[config.mk]
export PLATFORM = ihp-sg13g2
export DESIGN_NAME = mem_request_initiator
export DESIGN_NICKNAME = d
export VERILOG_FILES = /design/src/rtl/mem_request_initiator.sv
export SDC_FILE = /design/constraint.sdc
export NUM_CORES = 1
export LEC_CHECK = 0
export BUFFER_PORTS_ARGS = -buffer_cell sg13g2_buf_1
export CORE_MARGIN = 17
export CORE_UTILIZATION = 57
export CTS_CLUSTER_DIAMETER = 200
export DETAILED_ROUTE_END_ITERATION = 10
export GPL_TIMING_DRIVEN = 0
export PLACE_DENSITY_LB_ADDON = 0.15
export SLEW_MARGIN = 20
export SYNTH_ARGS = -nofsm -noshare
export SYNTH_HDL_FRONTEND = slang
export SYNTH_SLANG_ARGS = --single-unit
[constraint.sdc]
create_clock -name clk -period 3.25 [get_ports clk]
set_input_delay 0.8125 -clock clk [delete_from_list [all_inputs] [get_ports clk]]
set_output_delay 0.8125 -clock clk [all_outputs]
set_load 0.1 [all_outputs]
[src/rtl/mem_request_initiator.sv]
// Client-side request initiator: issues wr/rd strobes, tracks outstanding tags in a
// small table, matches returns, and flags timeouts and unmatched returns.
module mem_request_initiator #(
  parameter int unsigned ADDR_W    = 16,
  parameter int unsigned DATA_W    = 16,
  parameter int unsigned MAX_OUTST = 4,
  parameter int unsigned TIMEOUT   = 1024
) (
  input  logic                             clk,
  input  logic                             rst_n,
  input  logic                             cmd_valid,
  output logic                             cmd_ready,
  input  logic                             cmd_write,
  input  logic [ADDR_W-1:0]                cmd_address,
  input  logic [DATA_W-1:0]                cmd_data,
  output logic [ADDR_W-1:0]                wr_address,
  output logic                             wr_en,
  output logic [DATA_W-1:0]                wr_data,
  input  logic [ADDR_W-1:0]                wr_ret_address,
  input  logic                             wr_ret_ack,
  output logic [ADDR_W-1:0]                rd_address,
  output logic                             rd_en,
  input  logic [DATA_W-1:0]                rd_ret_data,
  input  logic [ADDR_W-1:0]                rd_ret_address,
  input  logic                             rd_ret_ack,
  output logic                             wr_resp_valid,
  output logic [ADDR_W-1:0]                wr_resp_address,
  output logic                             rd_resp_valid,
  output logic [ADDR_W-1:0]                rd_resp_address,
  output logic [DATA_W-1:0]                rd_resp_data,
  input  logic                             flush_req,
  output logic                             flush_done,
  output logic [$clog2(MAX_OUTST+1)-1:0]   outst_count,
  output logic                             err_unmatched,
  output logic                             err_timeout
);
  localparam int unsigned CNT_W = $clog2(MAX_OUTST+1);
  localparam int unsigned AGE_W = $clog2(TIMEOUT+1);
  localparam logic [AGE_W-1:0] AGE_LAST = AGE_W'(TIMEOUT-1);

  typedef enum logic {SLOT_FREE = 1'b0, SLOT_PENDING = 1'b1} slot_e;

  slot_e                state_q [MAX_OUTST];
  slot_e                state_d [MAX_OUTST];
  logic [AGE_W-1:0]     age_q   [MAX_OUTST];
  logic [AGE_W-1:0]     age_d   [MAX_OUTST];
  logic [ADDR_W-1:0]    tag_q   [MAX_OUTST];
  logic [MAX_OUTST-1:0] kind_q;  // 1 = write entry
  logic [MAX_OUTST-1:0] alloc_sel, wr_hit, rd_hit, to_hit, freed;
  logic                 any_free, dup, found, accept;
  logic [CNT_W-1:0]     count_q, count_d;

  logic                 wr_en_q, rd_en_q, wr_resp_valid_q, rd_resp_valid_q;
  logic [ADDR_W-1:0]    req_addr_q, wr_resp_addr_q, rd_resp_addr_q;
  logic [DATA_W-1:0]    wr_data_q, rd_resp_data_q;
  logic                 err_unmatched_q, err_timeout_q;

  // Acceptance looks only at registered slot state, so a slot freed this edge is not reused.
  always_comb begin
    any_free  = 1'b0;
    dup       = 1'b0;
    found     = 1'b0;
    alloc_sel = '0;
    for (int unsigned i = 0; i < MAX_OUTST; i++) begin
      if (state_q[i] == SLOT_FREE) begin
        any_free = 1'b1;
        if (!found) begin
          alloc_sel[i] = 1'b1;
          found        = 1'b1;
        end
      end else if (kind_q[i] == cmd_write && tag_q[i] == cmd_address) begin
        dup = 1'b1;
      end
    end
  end

  assign cmd_ready = !flush_req && any_free && !dup;
  assign accept    = cmd_valid && cmd_ready;

  // A return that matches wins over a timeout landing on the same edge.
  always_comb begin
    wr_hit = '0;
    rd_hit = '0;
    to_hit = '0;
    for (int unsigned i = 0; i < MAX_OUTST; i++) begin
      wr_hit[i] = (state_q[i] == SLOT_PENDING) && kind_q[i] && wr_ret_ack &&
                  (tag_q[i] == wr_ret_address);
      rd_hit[i] = (state_q[i] == SLOT_PENDING) && !kind_q[i] && rd_ret_ack &&
                  (tag_q[i] == rd_ret_address);
      to_hit[i] = (state_q[i] == SLOT_PENDING) && !wr_hit[i] && !rd_hit[i] &&
                  (age_q[i] == AGE_LAST);
    end
    freed = wr_hit | rd_hit | to_hit;
  end

  always_comb begin
    count_d = count_q;
    if (accept) count_d = count_d + CNT_W'(1);
    for (int unsigned i = 0; i < MAX_OUTST; i++) begin
      state_d[i] = state_q[i];
      age_d[i]   = age_q[i];
      if (freed[i]) begin
        state_d[i] = SLOT_FREE;
        count_d    = count_d - CNT_W'(1);
      end else if (state_q[i] == SLOT_PENDING && age_q[i] != '1) begin
        age_d[i] = age_q[i] + AGE_W'(1);
      end
      if (accept && alloc_sel[i]) begin
        state_d[i] = SLOT_PENDING;
        age_d[i]   = '0;
      end
    end
  end

  always_ff @(posedge clk or negedge rst_n) begin
    if (!rst_n) begin
      for (int unsigned i = 0; i < MAX_OUTST; i++) begin
        state_q[i] <= SLOT_FREE;
        age_q[i]   <= '0;
        tag_q[i]   <= '0;
      end
      kind_q          <= '0;
      count_q         <= '0;
      wr_en_q         <= 1'b0;
      rd_en_q         <= 1'b0;
      req_addr_q      <= '0;
      wr_data_q       <= '0;
      wr_resp_valid_q <= 1'b0;
      wr_resp_addr_q  <= '0;
      rd_resp_valid_q <= 1'b0;
      rd_resp_addr_q  <= '0;
      rd_resp_data_q  <= '0;
      err_unmatched_q <= 1'b0;
      err_timeout_q   <= 1'b0;
    end else begin
      state_q <= state_d;
      age_q   <= age_d;
      count_q <= count_d;
      for (int unsigned i = 0; i < MAX_OUTST; i++) begin
        if (accept && alloc_sel[i]) begin
          kind_q[i] <= cmd_write;
          tag_q[i]  <= cmd_address;
        end
      end
      wr_en_q <= accept && cmd_write;
      rd_en_q <= accept && !cmd_write;
      if (accept) req_addr_q <= cmd_address;
      if (accept && cmd_write) wr_data_q <= cmd_data;
      wr_resp_valid_q <= |wr_hit;
      if (|wr_hit) wr_resp_addr_q <= wr_ret_address;
      rd_resp_valid_q <= |rd_hit;
      if (|rd_hit) begin
        rd_resp_addr_q <= rd_ret_address;
        rd_resp_data_q <= rd_ret_data;
      end
      err_unmatched_q <= err_unmatched_q || (wr_ret_ack && !(|wr_hit)) ||
                         (rd_ret_ack && !(|rd_hit));
      err_timeout_q   <= err_timeout_q || (|to_hit);
    end
  end

  assign wr_en           = wr_en_q;
  assign rd_en           = rd_en_q;
  assign wr_address      = req_addr_q;
  assign rd_address      = req_addr_q;
  assign wr_data         = wr_data_q;
  assign wr_resp_valid   = wr_resp_valid_q;
  assign wr_resp_address = wr_resp_addr_q;
  assign rd_resp_valid   = rd_resp_valid_q;
  assign rd_resp_address = rd_resp_addr_q;
  assign rd_resp_data    = rd_resp_data_q;
  assign outst_count     = count_q;
  assign flush_done      = flush_req && (count_q == '0);
  assign err_unmatched   = err_unmatched_q;
  assign err_timeout     = err_timeout_q;

endmodule

# Word level (Yosys, flattened, before mapping)
# Index checks and enable logic that the tools add are counted.
# Widths: inputs -> output; s select.
[totals] register_bits=205 latch_bits=0 ramBits=0 mem_bits_ro=0 input_bits=87 output_inout_bits=107 wordCells=205 mem_count=0
[classes] addsub=9 multipliers=0 div_mod_pow=0 n_lt_le_gt_ge=0 eq_ne=28 n_shift=0 n_mux=46 bitwise=2 n_reduce_logical=92
[op_table] op="$eq 16x16->1" n=12
[op_table] op="$mux 11" n=12
[op_table] op="$logic_and 1x1->1" n=56
[op_table] op="$add 11x1->11 const B" n=4
[op_table] op="$eq 11x10->1 const B" n=4
[op_table] op="$ne 11x11->1 const B" n=4
[op_table] op="$mux 1" n=29
[op_table] op="$logic_not 1->1" n=17
[op_table] op="$reduce_bool 2->1" n=8
[op_table] op="$mux 3" n=5
[op_table] op="$reduce_or 4->1" n=3
[op_table] op="$sub 3x1->3 const B" n=4
[op_table] op="$ne 2x1->1 const B" n=4
[op_table] op="$or 4x4->4" n=2
[op_table] op="$reduce_and 2->1" n=4
[op_table] op="$eq 1x1->1" n=4
[op_table] op="$add 3x1->3 const B" n=1
[op_table] op="$logic_not 3->1" n=1
[op_table] op="$logic_or 1x1->1" n=3

# Longest topological paths before layout
# Gate-level depths: netlist of run 1.
[logic_depth] ltp_word=22 depth_mapped=15 ltp_nobuf=11

# Worst setup path after synthesis of run 1
# Ideal clock, no wire load.
[synth_path] kind="input to output" from="in flush_req" to="out flush_done" arrival_time_ps=2120 t_required_ps=2438 setup_slack_ps=317 path_stages=2 path_buffers=0 path_cell_list="inv_1 > nor4_1"
[synth_between] elab_chain_len=1
[synth_lines] item="start: declaration" line="31" rtl="input logic flush_req,"
[synth_lines] item="$logic_and 1x1->1" line="173" rtl="assign flush_done = flush_req && (count_q == '0);"
[synth_lines] item="end: declaration" line="32" rtl="output logic flush_done,"
# No other way between the ends.

# Worst setup path after layout of run 1
[layout_path] from="in cmd_address[10]" to="out cmd_ready"
[layout_between] elab_chain_len=12 elab_cells_between_ends=18
[layout_lines] item="start: declaration" line="14" rtl="input logic [ADDR_W-1:0] cmd_address,"
[layout_lines] item="$eq 16x16->1" line="71" rtl="end else if (kind_q[i] == cmd_write && tag_q[i] == cmd_address) begin"
[layout_lines] item="$logic_and 1x1->1" line="71"
[layout_lines] item="$mux 1" line="71"
[layout_lines] item="$mux 1" line="65" rtl="if (state_q[i] == SLOT_FREE) begin"
[layout_lines] item="$mux 1" line="71"
[layout_lines] item="$mux 1" line="65"
[layout_lines] item="$mux 1" line="71"
[layout_lines] item="$mux 1" line="65"
[layout_lines] item="$mux 1" line="71"
[layout_lines] item="$mux 1 *" line="65"
[layout_lines] item="$logic_not 1->1 *" line="77" rtl="assign cmd_ready = !flush_req && any_free && !dup;"
[layout_lines] item="$logic_and 1x1->1 *" line="77"
[layout_lines] item="end: declaration" line="12" rtl="output logic cmd_ready,"
# Every way passes the cells marked *; elsewhere a longest branch is shown, timed or not.

==> results of run 1 <==
==> layout by cell type (no fill, tap or decap), drive strengths merged, types with 26 or more instances in the layout <==
cell type  instances
buf              367
dfrbpq           205
xnor2            179
mux2             149
o21ai             61
nand4             55
nand3             45
nand2             43
xor2              34
nor2              33
nor3              26
==> cells by family (layout without fill, tap and decap cells) <==
logic type | after synthesis | count (layout) | synth area share [%]
simple gates | 255 | 255 | 11.8
xor+xnor | 213 | 213 | 15.2
flops | 205 | 205 | 49.5
mux | 149 | 149 | 13.3
buf+inv | 139 | 391 | 6.02
compound gates | 89 | 89 | 4.13
==> repair_timing <==
item	in CTS	in global routing
hold buffers	0	0
gates resized for setup	0	5
setup endpoints to repair	0	16
==> per-layer routing <==
layer   vias up  global-route usage (%)  wire length [µm]
Metal5        -                       0                63
Metal1     4231                       -                 -
Metal4       11                   0.168              1310
Metal2     3849                    25.9             20600
Metal3      206                    21.2             22800
==> cell type report <==
class / instances / area [µm²]
Buffer: 115 / 1090
Clock buffer: 34 / 1410
Fill cell: 1578 / 11600
Inverter: 24 / 131
Multi-Input combinational cell: 706 / 9030
Sequential cell: 205 / 10000
Timing Repair Buffer: 218 / 1590
==> flip-flops by register name, indices dropped and copies added (netlist names), 3 cells and up <==
| name | flops |
|---|---|
| wr_data | 16 |
| kind_q | 4 |
| wr_resp_address | 16 |
| age_q | 44 |
| rd_resp_address | 16 |
| rd_address | 16 |
| rd_resp_data | 16 |
| state_q | 4 |
| outst_count | 3 |
| tag_q | 64 |
==> metrics by stage <==
step / instances / area, µm² / TNS, ps / worst slack (ps)
3_5_place_dp: 1268 / 21900 / -3060 / -175
3_3_place_gp: 1194 / 21300 / -539200 / -2730
4_1_cts: 1302 / 23300 / 0 / 100
2_1_floorplan: 1050 / 20300 / 0 / 317
5_1_grt: 1302 / 23300 / 0 / 5.02
6_report: 1302 / 23300 / 0 / 120
==> path summary, 6_finish.rpt <==
check	startpoint	end	slack [ps]
hold reg to reg	age_q[10]	age_q[10]	270
setup / recovery	cmd_address[10]	cmd_ready	120
min in group asynchronous	rst_n	tag_q[60]	1030
max in group asynchronous	rst_n	rd_resp_address[14]	1250
setup reg to reg	tag_q[54]	rd_address[8]	830
hold / removal	age_q[10]	age_q[10]	270
==> power groups by stage <==
stage	Combinational [µW]	Sequential [µW]	Clock (µW)
floorplan	1980	5700	0
global route	3560	5160	2210
CTS	3340	5080	2130
finish	3350	5090	2120
detailed placement	3330	5100	0
global placement	3240	5140	0
==> critical path: cells and delay by family <==
family | cells | cell delay [ps]
simple gates | 4 | 680
xor+xnor | 1 | 160
buf+inv | 3 | 650
==> out/results.tsv, run 1 <==
stage	metric	value	unit
die	io pins	194	
logic_synthesis	Synth top area share	49.5	%
logic_synthesis	Post-Syn Area per Cell	19.3	µm²
logic_synthesis	Post-Syn Area	20300	µm²
die	die width	223	µm
clock_tree	CTS tree	done	
setup_path	Worst Path Required	2440	ps
grt	grt ovf	0	
final_layout	Layout area overhead	14.8	%
route	WL/cell	34.4	µm
setup_path	crit-path cells	buf_2 > buf_1 > xnor2_1 > nand4_1 > nor3_1 > nand4_1 > and3_1 > buf_1	
setup_path	CP Capture Type	output port	
timing	RSZ-0062 raised after global routing	no	
clock_tree	CTS H-tree depth	2	
grt	initial antenna violation count	0	
timing	max-fanout violation count	0	
die	# rows	49	
power	power share of the sequential group	48.2	%
final_layout	# nets final	1388	
timing	crit share post-route	96.3	%
timing	final max-slew violation count	0	
place	gp weighted congestion	0.534	
logic_synthesis	dominant synthesized flop cell	dfrbpq_1	
min_path	worst hold path class	reg2reg	
setup_path	Worst path max stage delay	290	ps
setup_path	Crit path arrival time	2320	ps
clock_tree	Post-CTS Setup Repair Bufs	0	
power	PwrDens	453	nW/µm²
power	Power, Total	10600	µW
outcome	status	finished, final reports clean	
place	Buffers on Ports	144	
logic_synthesis	Area contributors post-synth	dfrbpq_1 (49%), mux2_1 (13%), xnor2_1 (13%)	
logic_synthesis	Cell variety after synth	35	
setup_path	Setup CP Type	in2out	
timing	Peak Freq	320	MHz
power	Comb power frac	31.7	%
power	sw frac	32.6	%
die	initial core utilization	58.2	%
grt	Tot GR Track Use	11.7	%
logic_synthesis	Commonest cells post-synth	dfrbpq_1 (205), xnor2_1 (179), mux2_1 (149)	
timing	Period minus WS final	3130	ps
route	DR DRC count	0	
setup_path	crit path max fanout	8	
logic_synthesis	count leader, synth	dfrbpq_1	
route	Via density	6.37	
clock_tree	CTS Sinks	205	
route	remaining antenna violation count after routing	0	
timing	clock skew	12.2	ps
setup_path	Slowest-stage cell, CP	buf_1	
power	Clock power frac	20.1	%
logic_synthesis	Yosys reg bits	205	
setup_path	R2R depth	11	
logic_synthesis	Synth area leader	dfrbpq_1	
min_path	hold depth	1	
clock_tree	clock-pin slew on the worst setup and hold paths	30	ps
route	DRT iter0 DRCs	455	
route	Initial DRT Pass Iterations	5	
timing	slew margin rel.	82.1	%
route	Post-Route WL	44800	µm
logic_synthesis	Syn Inst Count	1050	
run	max_cap viols	0	
clock_tree	Inserted Clock Buffers	31	
timing	final setup fails	0	
logic_synthesis	register area share after synthesis	49.5	%
clock_tree	root buf cell	buf_8	
clock_tree	Max Root-Sink Buffers	3	
timing	hold_ws	273	ps
power	switching power	3450	µW
route	via count	8297	
power	Int Power	7110	µW
place	Detailed Place HPWL	36000	µm
die	Die Ht	223	µm
clock_tree	Clk Latency, worst-skew pair	310	ps
grt	first-pass GRT wire length	65600	µm
power	Worst VDD drop	5.02	mV
timing	final-report hold violation count	0	
final_layout	# diodes	0	
grt	largest net degree at the start of global routing	9	
logic_synthesis	warnings from Yosys	1	
timing	Slew @ Worst Pin	448	ps
die	core region area	34900	µm²
power	static leakage	0.892	µW
final_layout	post-layout util	66.8	%
final_layout	share of layout cells above drive strength 1	7.53	%
logic_synthesis	Syn Nets	1137	
die	tap cells	0	
grt	vias in the first global route	8591	
die	die area	49600	µm²
setup_path	CP Launch Type	input port	
(Power assumes the default switching activity.)
==> run 2: changes to the inputs <==
Settings changed: ABC_AREA from default to 1, CELL_PAD_IN_SITES_DETAIL_PLACEMENT from default to 2, CELL_PAD_IN_SITES_GLOBAL_PLACEMENT from default to 2, CORE_UTILIZATION 57 to 37, RECOVER_POWER from default to 25.
==> out/results.tsv, run 2 <==
stage	metric	value	unit	change
outcome	status	finished, final reports clean		unchanged
logic_synthesis	warnings from Yosys	1		unchanged
setup_path	crit path from	cmd_address[10]		unchanged
clock_tree	Post-CTS Setup Repair Bufs	0		unchanged
final_layout	Layout area overhead	12.6	%	was 14.8%
final_layout	multi-input logic area	11200	µm²	was 9030 µm²
clock_tree	Inserted Clock Buffers	31		unchanged
grt	first-pass GRT wire length	113000	µm	was 65600 µm
power	PwrDens	427	nW/µm²	was 453 nW/µm²
setup_path	Worst Path Required	2440	ps	about the same
grt	vias in the first global route	13600		was 8591
route	Post-Route WL	78500	µm	was 44800 µm
setup_path	Slowest-stage cell, CP	buf_1		unchanged
clock_tree	CTS Sinks	205		unchanged
logic_synthesis	Post-Syn Area per Cell	13.8	µm²	was 19.3 µm²
logic_synthesis	Syn Nets	1806		was 1137
run	max_cap viols	0		unchanged
die	# rows	66		was 49
die	die width	287	µm	was 223 µm
timing	final setup fails	0		unchanged
logic_synthesis	Post-Syn Area	23700	µm²	was 20300 µm²
die	Die Ht	287	µm	was 223 µm
timing	Slew @ Worst Pin	438	ps	was 448 ps
final_layout	share of layout cells above drive strength 1	9.65	%	was 7.53%
timing	slew margin rel.	82.5	%	was 82.1%
die	tap cells	0		unchanged
final_layout	Top Registers	tag_q: 64 flops, age_q: 44 flops		unchanged
logic_synthesis	count leader, synth	nand2_1		was dfrbpq_1
route	Via density	6.50		was 6.37
route	WL/cell	39.9	µm	was 34.4 µm
final_layout	# diodes	0		unchanged
setup_path	Setup CP Type	in2out		unchanged
place	Detailed Place HPWL	63700	µm	was 36000 µm
logic_synthesis	Synth top area share	42.4	%	was 49.5%
place	Buffers on Ports	145		was 144
logic_synthesis	Cell variety after synth	35		unchanged
die	core region area	63000	µm²	was 34900 µm²
timing	crit share post-route	95.5	%	was 96.3%
grt	largest net degree at the start of global routing	9		unchanged
timing	Period minus WS final	3100	ps	was 3130 ps
logic_synthesis	Commonest cells post-synth	nand2_1 (285), dfrbpq_1 (205), o21ai_1 (179)		was dfrbpq_1 (205), xnor2_1 (179), mux2_1 (149)
logic_synthesis	register area share after synthesis	42.4	%	was 49.5%
die	io pins	194		unchanged
timing	Peak Freq	322	MHz	was 320 MHz
final_layout	commonest non-fill, non-tap cells in the layout	nand2_1 (285), buf_1 (279), dfrbpq_1 (205)		was buf_1 (277), dfrbpq_1 (205), xnor2_1 (179)
timing	clock skew	19.5	ps	was 12.2 ps
power	Power, Total	11400	µW	was 10600 µW
timing	max-fanout violation count	0		unchanged
route	remaining antenna violation count after routing	0		unchanged
timing	setup TNS	0	ps	unchanged
logic_synthesis	Area contributors post-synth	dfrbpq_1 (42%), nand2_1 (8.7%), o21ai_1 (6.9%)		was dfrbpq_1 (49%), mux2_1 (13%), xnor2_1 (13%)
power	Worst VDD drop	18.7	mV	was 5.02 mV
route	DRT iter0 DRCs	868		was 455
final_layout	# nets final	2054		was 1388
min_path	Hold Path Origin	rd_resp_address[3]		was age_q[10]
setup_path	CP most frequent cell	nand2_1		
clock_tree	root buf cell	buf_8		unchanged
timing	final max-slew violation count	0		unchanged
final_layout	register bank with the most flops	tag_q		unchanged
route	DR DRC count	0		unchanged
final_layout	Fillers	4356		was 1578
place	gp weighted congestion	0.537		was 0.534
timing	RSZ-0062 raised after global routing	no		unchanged
timing	hold_ws	286	ps	was 273 ps
setup_path	CP Launch Type	input port		unchanged
timing	final-report hold violation count	0		unchanged
grt	initial antenna violation count	0		unchanged
clock_tree	CTS H-tree depth	2		unchanged
final_layout	max FFs per register	64		unchanged
logic_synthesis	dominant synthesized flop cell	dfrbpq_1		unchanged
final_layout	Reg area	10000	µm²	unchanged
power	static leakage	2.33	µW	was 0.892 µW
clock_tree	Clk Latency, worst-skew pair	320	ps	was 310 ps
route	Initial DRT Pass Iterations	5		unchanged
clock_tree	CTS tree	done		unchanged
die	die area	82300	µm²	was 49600 µm²
route	via count	12800		was 8297
clock_tree	clock-pin slew on the worst setup and hold paths	30	ps	about the same
die	initial core utilization	37.6	%	was 58.2%
grt	grt ovf	0		unchanged
setup_path	crit-path cells	buf_1 > inv_2 > buf_4 > nor2_1 > nor3_1 > nand2_1 > nor2b_1 > nand2_1 > nor2b_1 > nor2_2 > nand2_1 > inv_1 > buf_1		was buf_2 > buf_1 > xnor2_1 > nand4_1 > nor3_1 > nand4_1 > and3_1 > buf_1
grt	Tot GR Track Use	12.3	%	was 11.7%
setup_path	CP Capture Type	output port		unchanged
setup_path	Worst path max stage delay	280	ps	was 290 ps
setup_path	Crit path arrival time	2290	ps	was 2320 ps
logic_synthesis	Syn Inst Count	1719		was 1050
setup_path	crit path max fanout	8		unchanged
min_path	worst hold path class	reg2reg		unchanged
logic_synthesis	Synth area leader	dfrbpq_1		unchanged
clock_tree	Max Root-Sink Buffers	3		unchanged
logic_synthesis	Yosys reg bits	205		unchanged
final_layout	most common cell after layout, fill and taps aside	nand2_1		was buf_1
setup_path	R2R Path Start	tag_q[12]		was tag_q[54]
-- run 2: path summary, 6_finish.rpt --
path	end	slack, ps	cells past startpoint
setup / recovery	cmd_ready	150	13
max in group asynchronous	rd_resp_data[13]	1120	7
hold / removal	rd_resp_address[3]	290	2
min in group asynchronous	age_q[41]	1060	3
setup reg to reg	tag_q[27]	740	18
hold reg to reg	rd_resp_address[3]	290	2
-- run 2: cell families (layout without fill, tap and decap cells) --
group	Yosys count	after routing	share of synthesized area [%]
multiplexers	33	33	2.53
XOR/XNOR	115	115	7.05
buffers and inverters	351	600	10.4
flip-flops	205	205	42.4
AO/OA/AOI/OAI	275	275	11.0
AND/OR/NAND/NOR	740	740	26.6
-- run 2: per-stage QoR --
stage / setup WS, ps / instance area (µm²) / cells / util, %
floorplan: 655 / 23700 / 1719 / -
global placement: -3000 / 24700 / 1864 / 39.3
global route: 8.46 / 26700 / 1968 / 42.3
detailed placement: -562 / 25200 / 1934 / 40.1
finish: 146 / 26700 / 1968 / 42.3
CTS: 31.2 / 26700 / 1968 / 42.3
-- run 2: layout make-up --
type	count	area share [%]
plain buffers	147	4.82
clock buffers	34	5.29
inverters	204	4.42
multi-input cells	1163	41.9
flip-flops and latches	205	37.7
repair buffers	215	5.92
-- run 2: repair_timing --
action / in CTS / in global routing
pin swaps: 0 / 0
setup endpoints to repair: 43 / 27
cloned: 0 / 0
hold buffers: 0 / 0
resized for setup: 4 / 5
hold endpoints to repair: 0 / 0
-- run 2: where the power goes --
part	internal [µW]	switching [µW]
sequential	4510	342
combinational	1200	3180
clock	1380	785
-- run 2: layer usage --
layer / vias to the layer above / track usage (%) / wire, µm
Metal5: - / 0 / 135
Metal3: 294 / 21.2 / 37700
Metal1: 6257 / - / -
Metal2: 6223 / 28.3 / 38200
Metal4: 18 / 0.307 / 2510
-- run 2: worst max-delay path, delay by kind of cell --
family                 cells  cell delay (ps)
and+or+nand+nor            8              700
buffers and inverters      5              780
==> run 3: changes to the inputs <==
Settings changed: CORE_ASPECT_RATIO from default to 1.2.
==> out/results.tsv, run 3 (same netlist as run 2, synthesis figures left out) <==
stage	metric	value	unit	change
final_layout	share of layout cells above drive strength 1	9.70	%	was 9.65%
setup_path	CP Launch Type	input port		unchanged
timing	clock skew	15.7	ps	was 19.5 ps
min_path	hold depth	2		unchanged
setup_path	crit path max fanout	8		unchanged
min_path	hold path endpoint	rd_resp_address[3]		unchanged
die	io pins	194		unchanged
final_layout	most common cell after layout, fill and taps aside	nand2_1		unchanged
timing	Slew @ Worst Pin	442	ps	was 438 ps
clock_tree	Inserted Clock Buffers	31		unchanged
route	Via density	6.57		was 6.50
setup_path	Worst path max stage delay	290	ps	was 280 ps
final_layout	max FFs per register	64		unchanged
timing	final setup fails	0		unchanged
final_layout	commonest non-fill, non-tap cells in the layout	nand2_1 (285), buf_1 (279), dfrbpq_1 (205)		unchanged
timing	final max-slew violation count	0		unchanged
grt	vias in the first global route	13500		was 13600
min_path	Hold Path Origin	rd_resp_address[3]		unchanged
final_layout	Fillers	4361		was 4356
setup_path	R2R Path Start	tag_q[57]		was tag_q[12]
final_layout	register bank with the most flops	tag_q		unchanged
route	via count	12900		was 12800
grt	grt ovf	0		unchanged
setup_path	Crit path arrival time	2210	ps	was 2290 ps
grt	largest net degree at the start of global routing	9		unchanged
clock_tree	CTS H-tree depth	2		unchanged
power	PwrDens	424	nW/µm²	was 427 nW/µm²
route	WL/cell	39.5	µm	was 39.9 µm
setup_path	Worst Path Required	2440	ps	about the same
place	gp weighted congestion	0.517		was 0.537
die	die width	265	µm	was 287 µm
clock_tree	clock-pin slew on the worst setup and hold paths	30	ps	about the same
run	max_cap viols	0		unchanged
min_path	worst hold path class	reg2reg		unchanged
setup_path	Slowest-stage cell, CP	buf_1		unchanged
final_layout	# diodes	0		unchanged
timing	max-fanout violation count	0		unchanged
die	core region area	62700	µm²	was 63000 µm²
setup_path	R2R depth	12		was 18
setup_path	CP Capture Type	output port		unchanged
die	tap cells	0		unchanged
timing	hold_ws	283	ps	was 286 ps
clock_tree	CTS Sinks	205		unchanged
final_layout	Layout area overhead	12.7	%	was 12.6%
die	# rows	72		was 66
timing	Period minus WS final	3020	ps	was 3100 ps
clock_tree	CTS tree	done		unchanged
die	initial core utilization	37.8	%	was 37.6%
final_layout	Reg area	10000	µm²	unchanged
clock_tree	Max Root-Sink Buffers	3		unchanged
place	Buffers on Ports	145		unchanged
timing	RSZ-0062 raised after global routing	no		unchanged
route	remaining antenna violation count after routing	0		unchanged
power	Worst VDD drop	11.4	mV	was 18.7 mV
setup_path	reg-to-reg slack, setup	780	ps	was 740 ps
grt	Tot GR Track Use	12.2	%	was 12.3%
route	DR DRC count	0		unchanged
setup_path	crit-path cells	buf_2 > inv_2 > buf_2 > nand2_1 > nand2_1 > nor2_1 > nand2_1 > nor2_1 > nand2_1 > nor2b_1 > nor2_2 > nand2_1 > inv_1 > buf_1		was buf_1 > inv_2 > buf_4 > nor2_1 > nor3_1 > nand2_1 > nor2b_1 > nand2_1 > nor2b_1 > nor2_2 > nand2_1 > inv_1 > buf_1
timing	slew margin rel.	82.4	%	was 82.5%
final_layout	# nets final	2055		was 2054
grt	first-pass GRT wire length	113000	µm	about the same
timing	final-report hold violation count	0		unchanged
route	DRT iter0 DRCs	685		was 868
timing	crit share post-route	92.9	%	was 95.5%
route	Initial DRT Pass Iterations	5		unchanged
outcome	status	finished, final reports clean		unchanged
die	Die Ht	311	µm	was 287 µm
die	die area	82400	µm²	was 82300 µm²
power	static leakage	2.31	µW	was 2.33 µW
place	Detailed Place HPWL	64300	µm	was 63700 µm
setup_path	Setup CP Type	in2out		unchanged
clock_tree	hold bufs inserted after CTS	0		unchanged
route	Post-Route WL	77700	µm	was 78500 µm
timing	setup TNS	0	ps	unchanged
setup_path	CP most frequent cell	nand2_1		unchanged
setup_path	worst r2r dst	rd_resp_data[8]		was tag_q[27]
final_layout	Top Registers	tag_q: 64 flops, age_q: 44 flops		unchanged
timing	Peak Freq	331	MHz	was 322 MHz
clock_tree	root buf cell	buf_8		unchanged
final_layout	multi-input logic area	11200	µm²	unchanged
clock_tree	Clk Latency, worst-skew pair	320	ps	about the same
grt	initial antenna violation count	0		unchanged
==> run 3: area by class of cell <==
| type | count | area share (%) |
|---|---|---|
| Multi-Input combinational cell | 1163 | 41.9 |
| Inverter | 204 | 4.41 |
| Sequential cell | 205 | 37.7 |
| Clock buffer | 34 | 5.29 |
| Timing Repair Buffer | 216 | 5.92 |
| Buffer | 147 | 4.83 |
==> run 3: how the worst max path moves through the flow <==
stage,from,slack (ps),end,cells past startpoint
floorplan,flush_req,660,flush_done,2
global placement,rst_n,-3010,wr_data[10],1
detailed placement,cmd_address[0],-500,wr_data[7],20
CTS,cmd_address[0],10,tag_q[29],23
global route,cmd_address[10],50,tag_q[24],22
finish,cmd_address[0],230,cmd_ready,14
==> run 3: per-stage QoR <==
stage / cells / total power (µW) / setup WS, ps / utilization (%) / area, µm²
after floorplan: 1719 / 7990 / 655 / - / 23700
after global placement: 1864 / 9040 / -3010 / 39.4 / 24700
after detailed placement: 1935 / 9150 / -499 / 40.3 / 25200
after CTS: 1969 / 11300 / 10.5 / 42.5 / 26700
after global routing: 1969 / 11900 / 45.1 / 42.5 / 26700
final: 1969 / 11300 / 230 / 42.5 / 26700
==> run 3: layer usage <==
layer	global-route usage (%)	routed length, µm	up-vias
Metal3	18.5	32900	425
Metal2	30.4	40500	6244
Metal4	0.851	4200	4
Metal1	-	-	6271
Metal5	0	41	-
==> run 3: power breakdown <==
group | switching [µW] | internal (µW)
Clock | 772 | 1380
Combinational | 3130 | 1200
Sequential | 325 | 4510
==> run 3: timing repair <==
item                                    CTS  global route
endpoints found under the setup margin   24            46
gates cloned                              0             0
gates resized for setup                   5             4
setup buffers                             0             0
==> run 3: critical path, delay by kind of cell <==
kind | cells | cell delay [ps]
simple gates | 9 | 670
buf+inv | 5 | 730
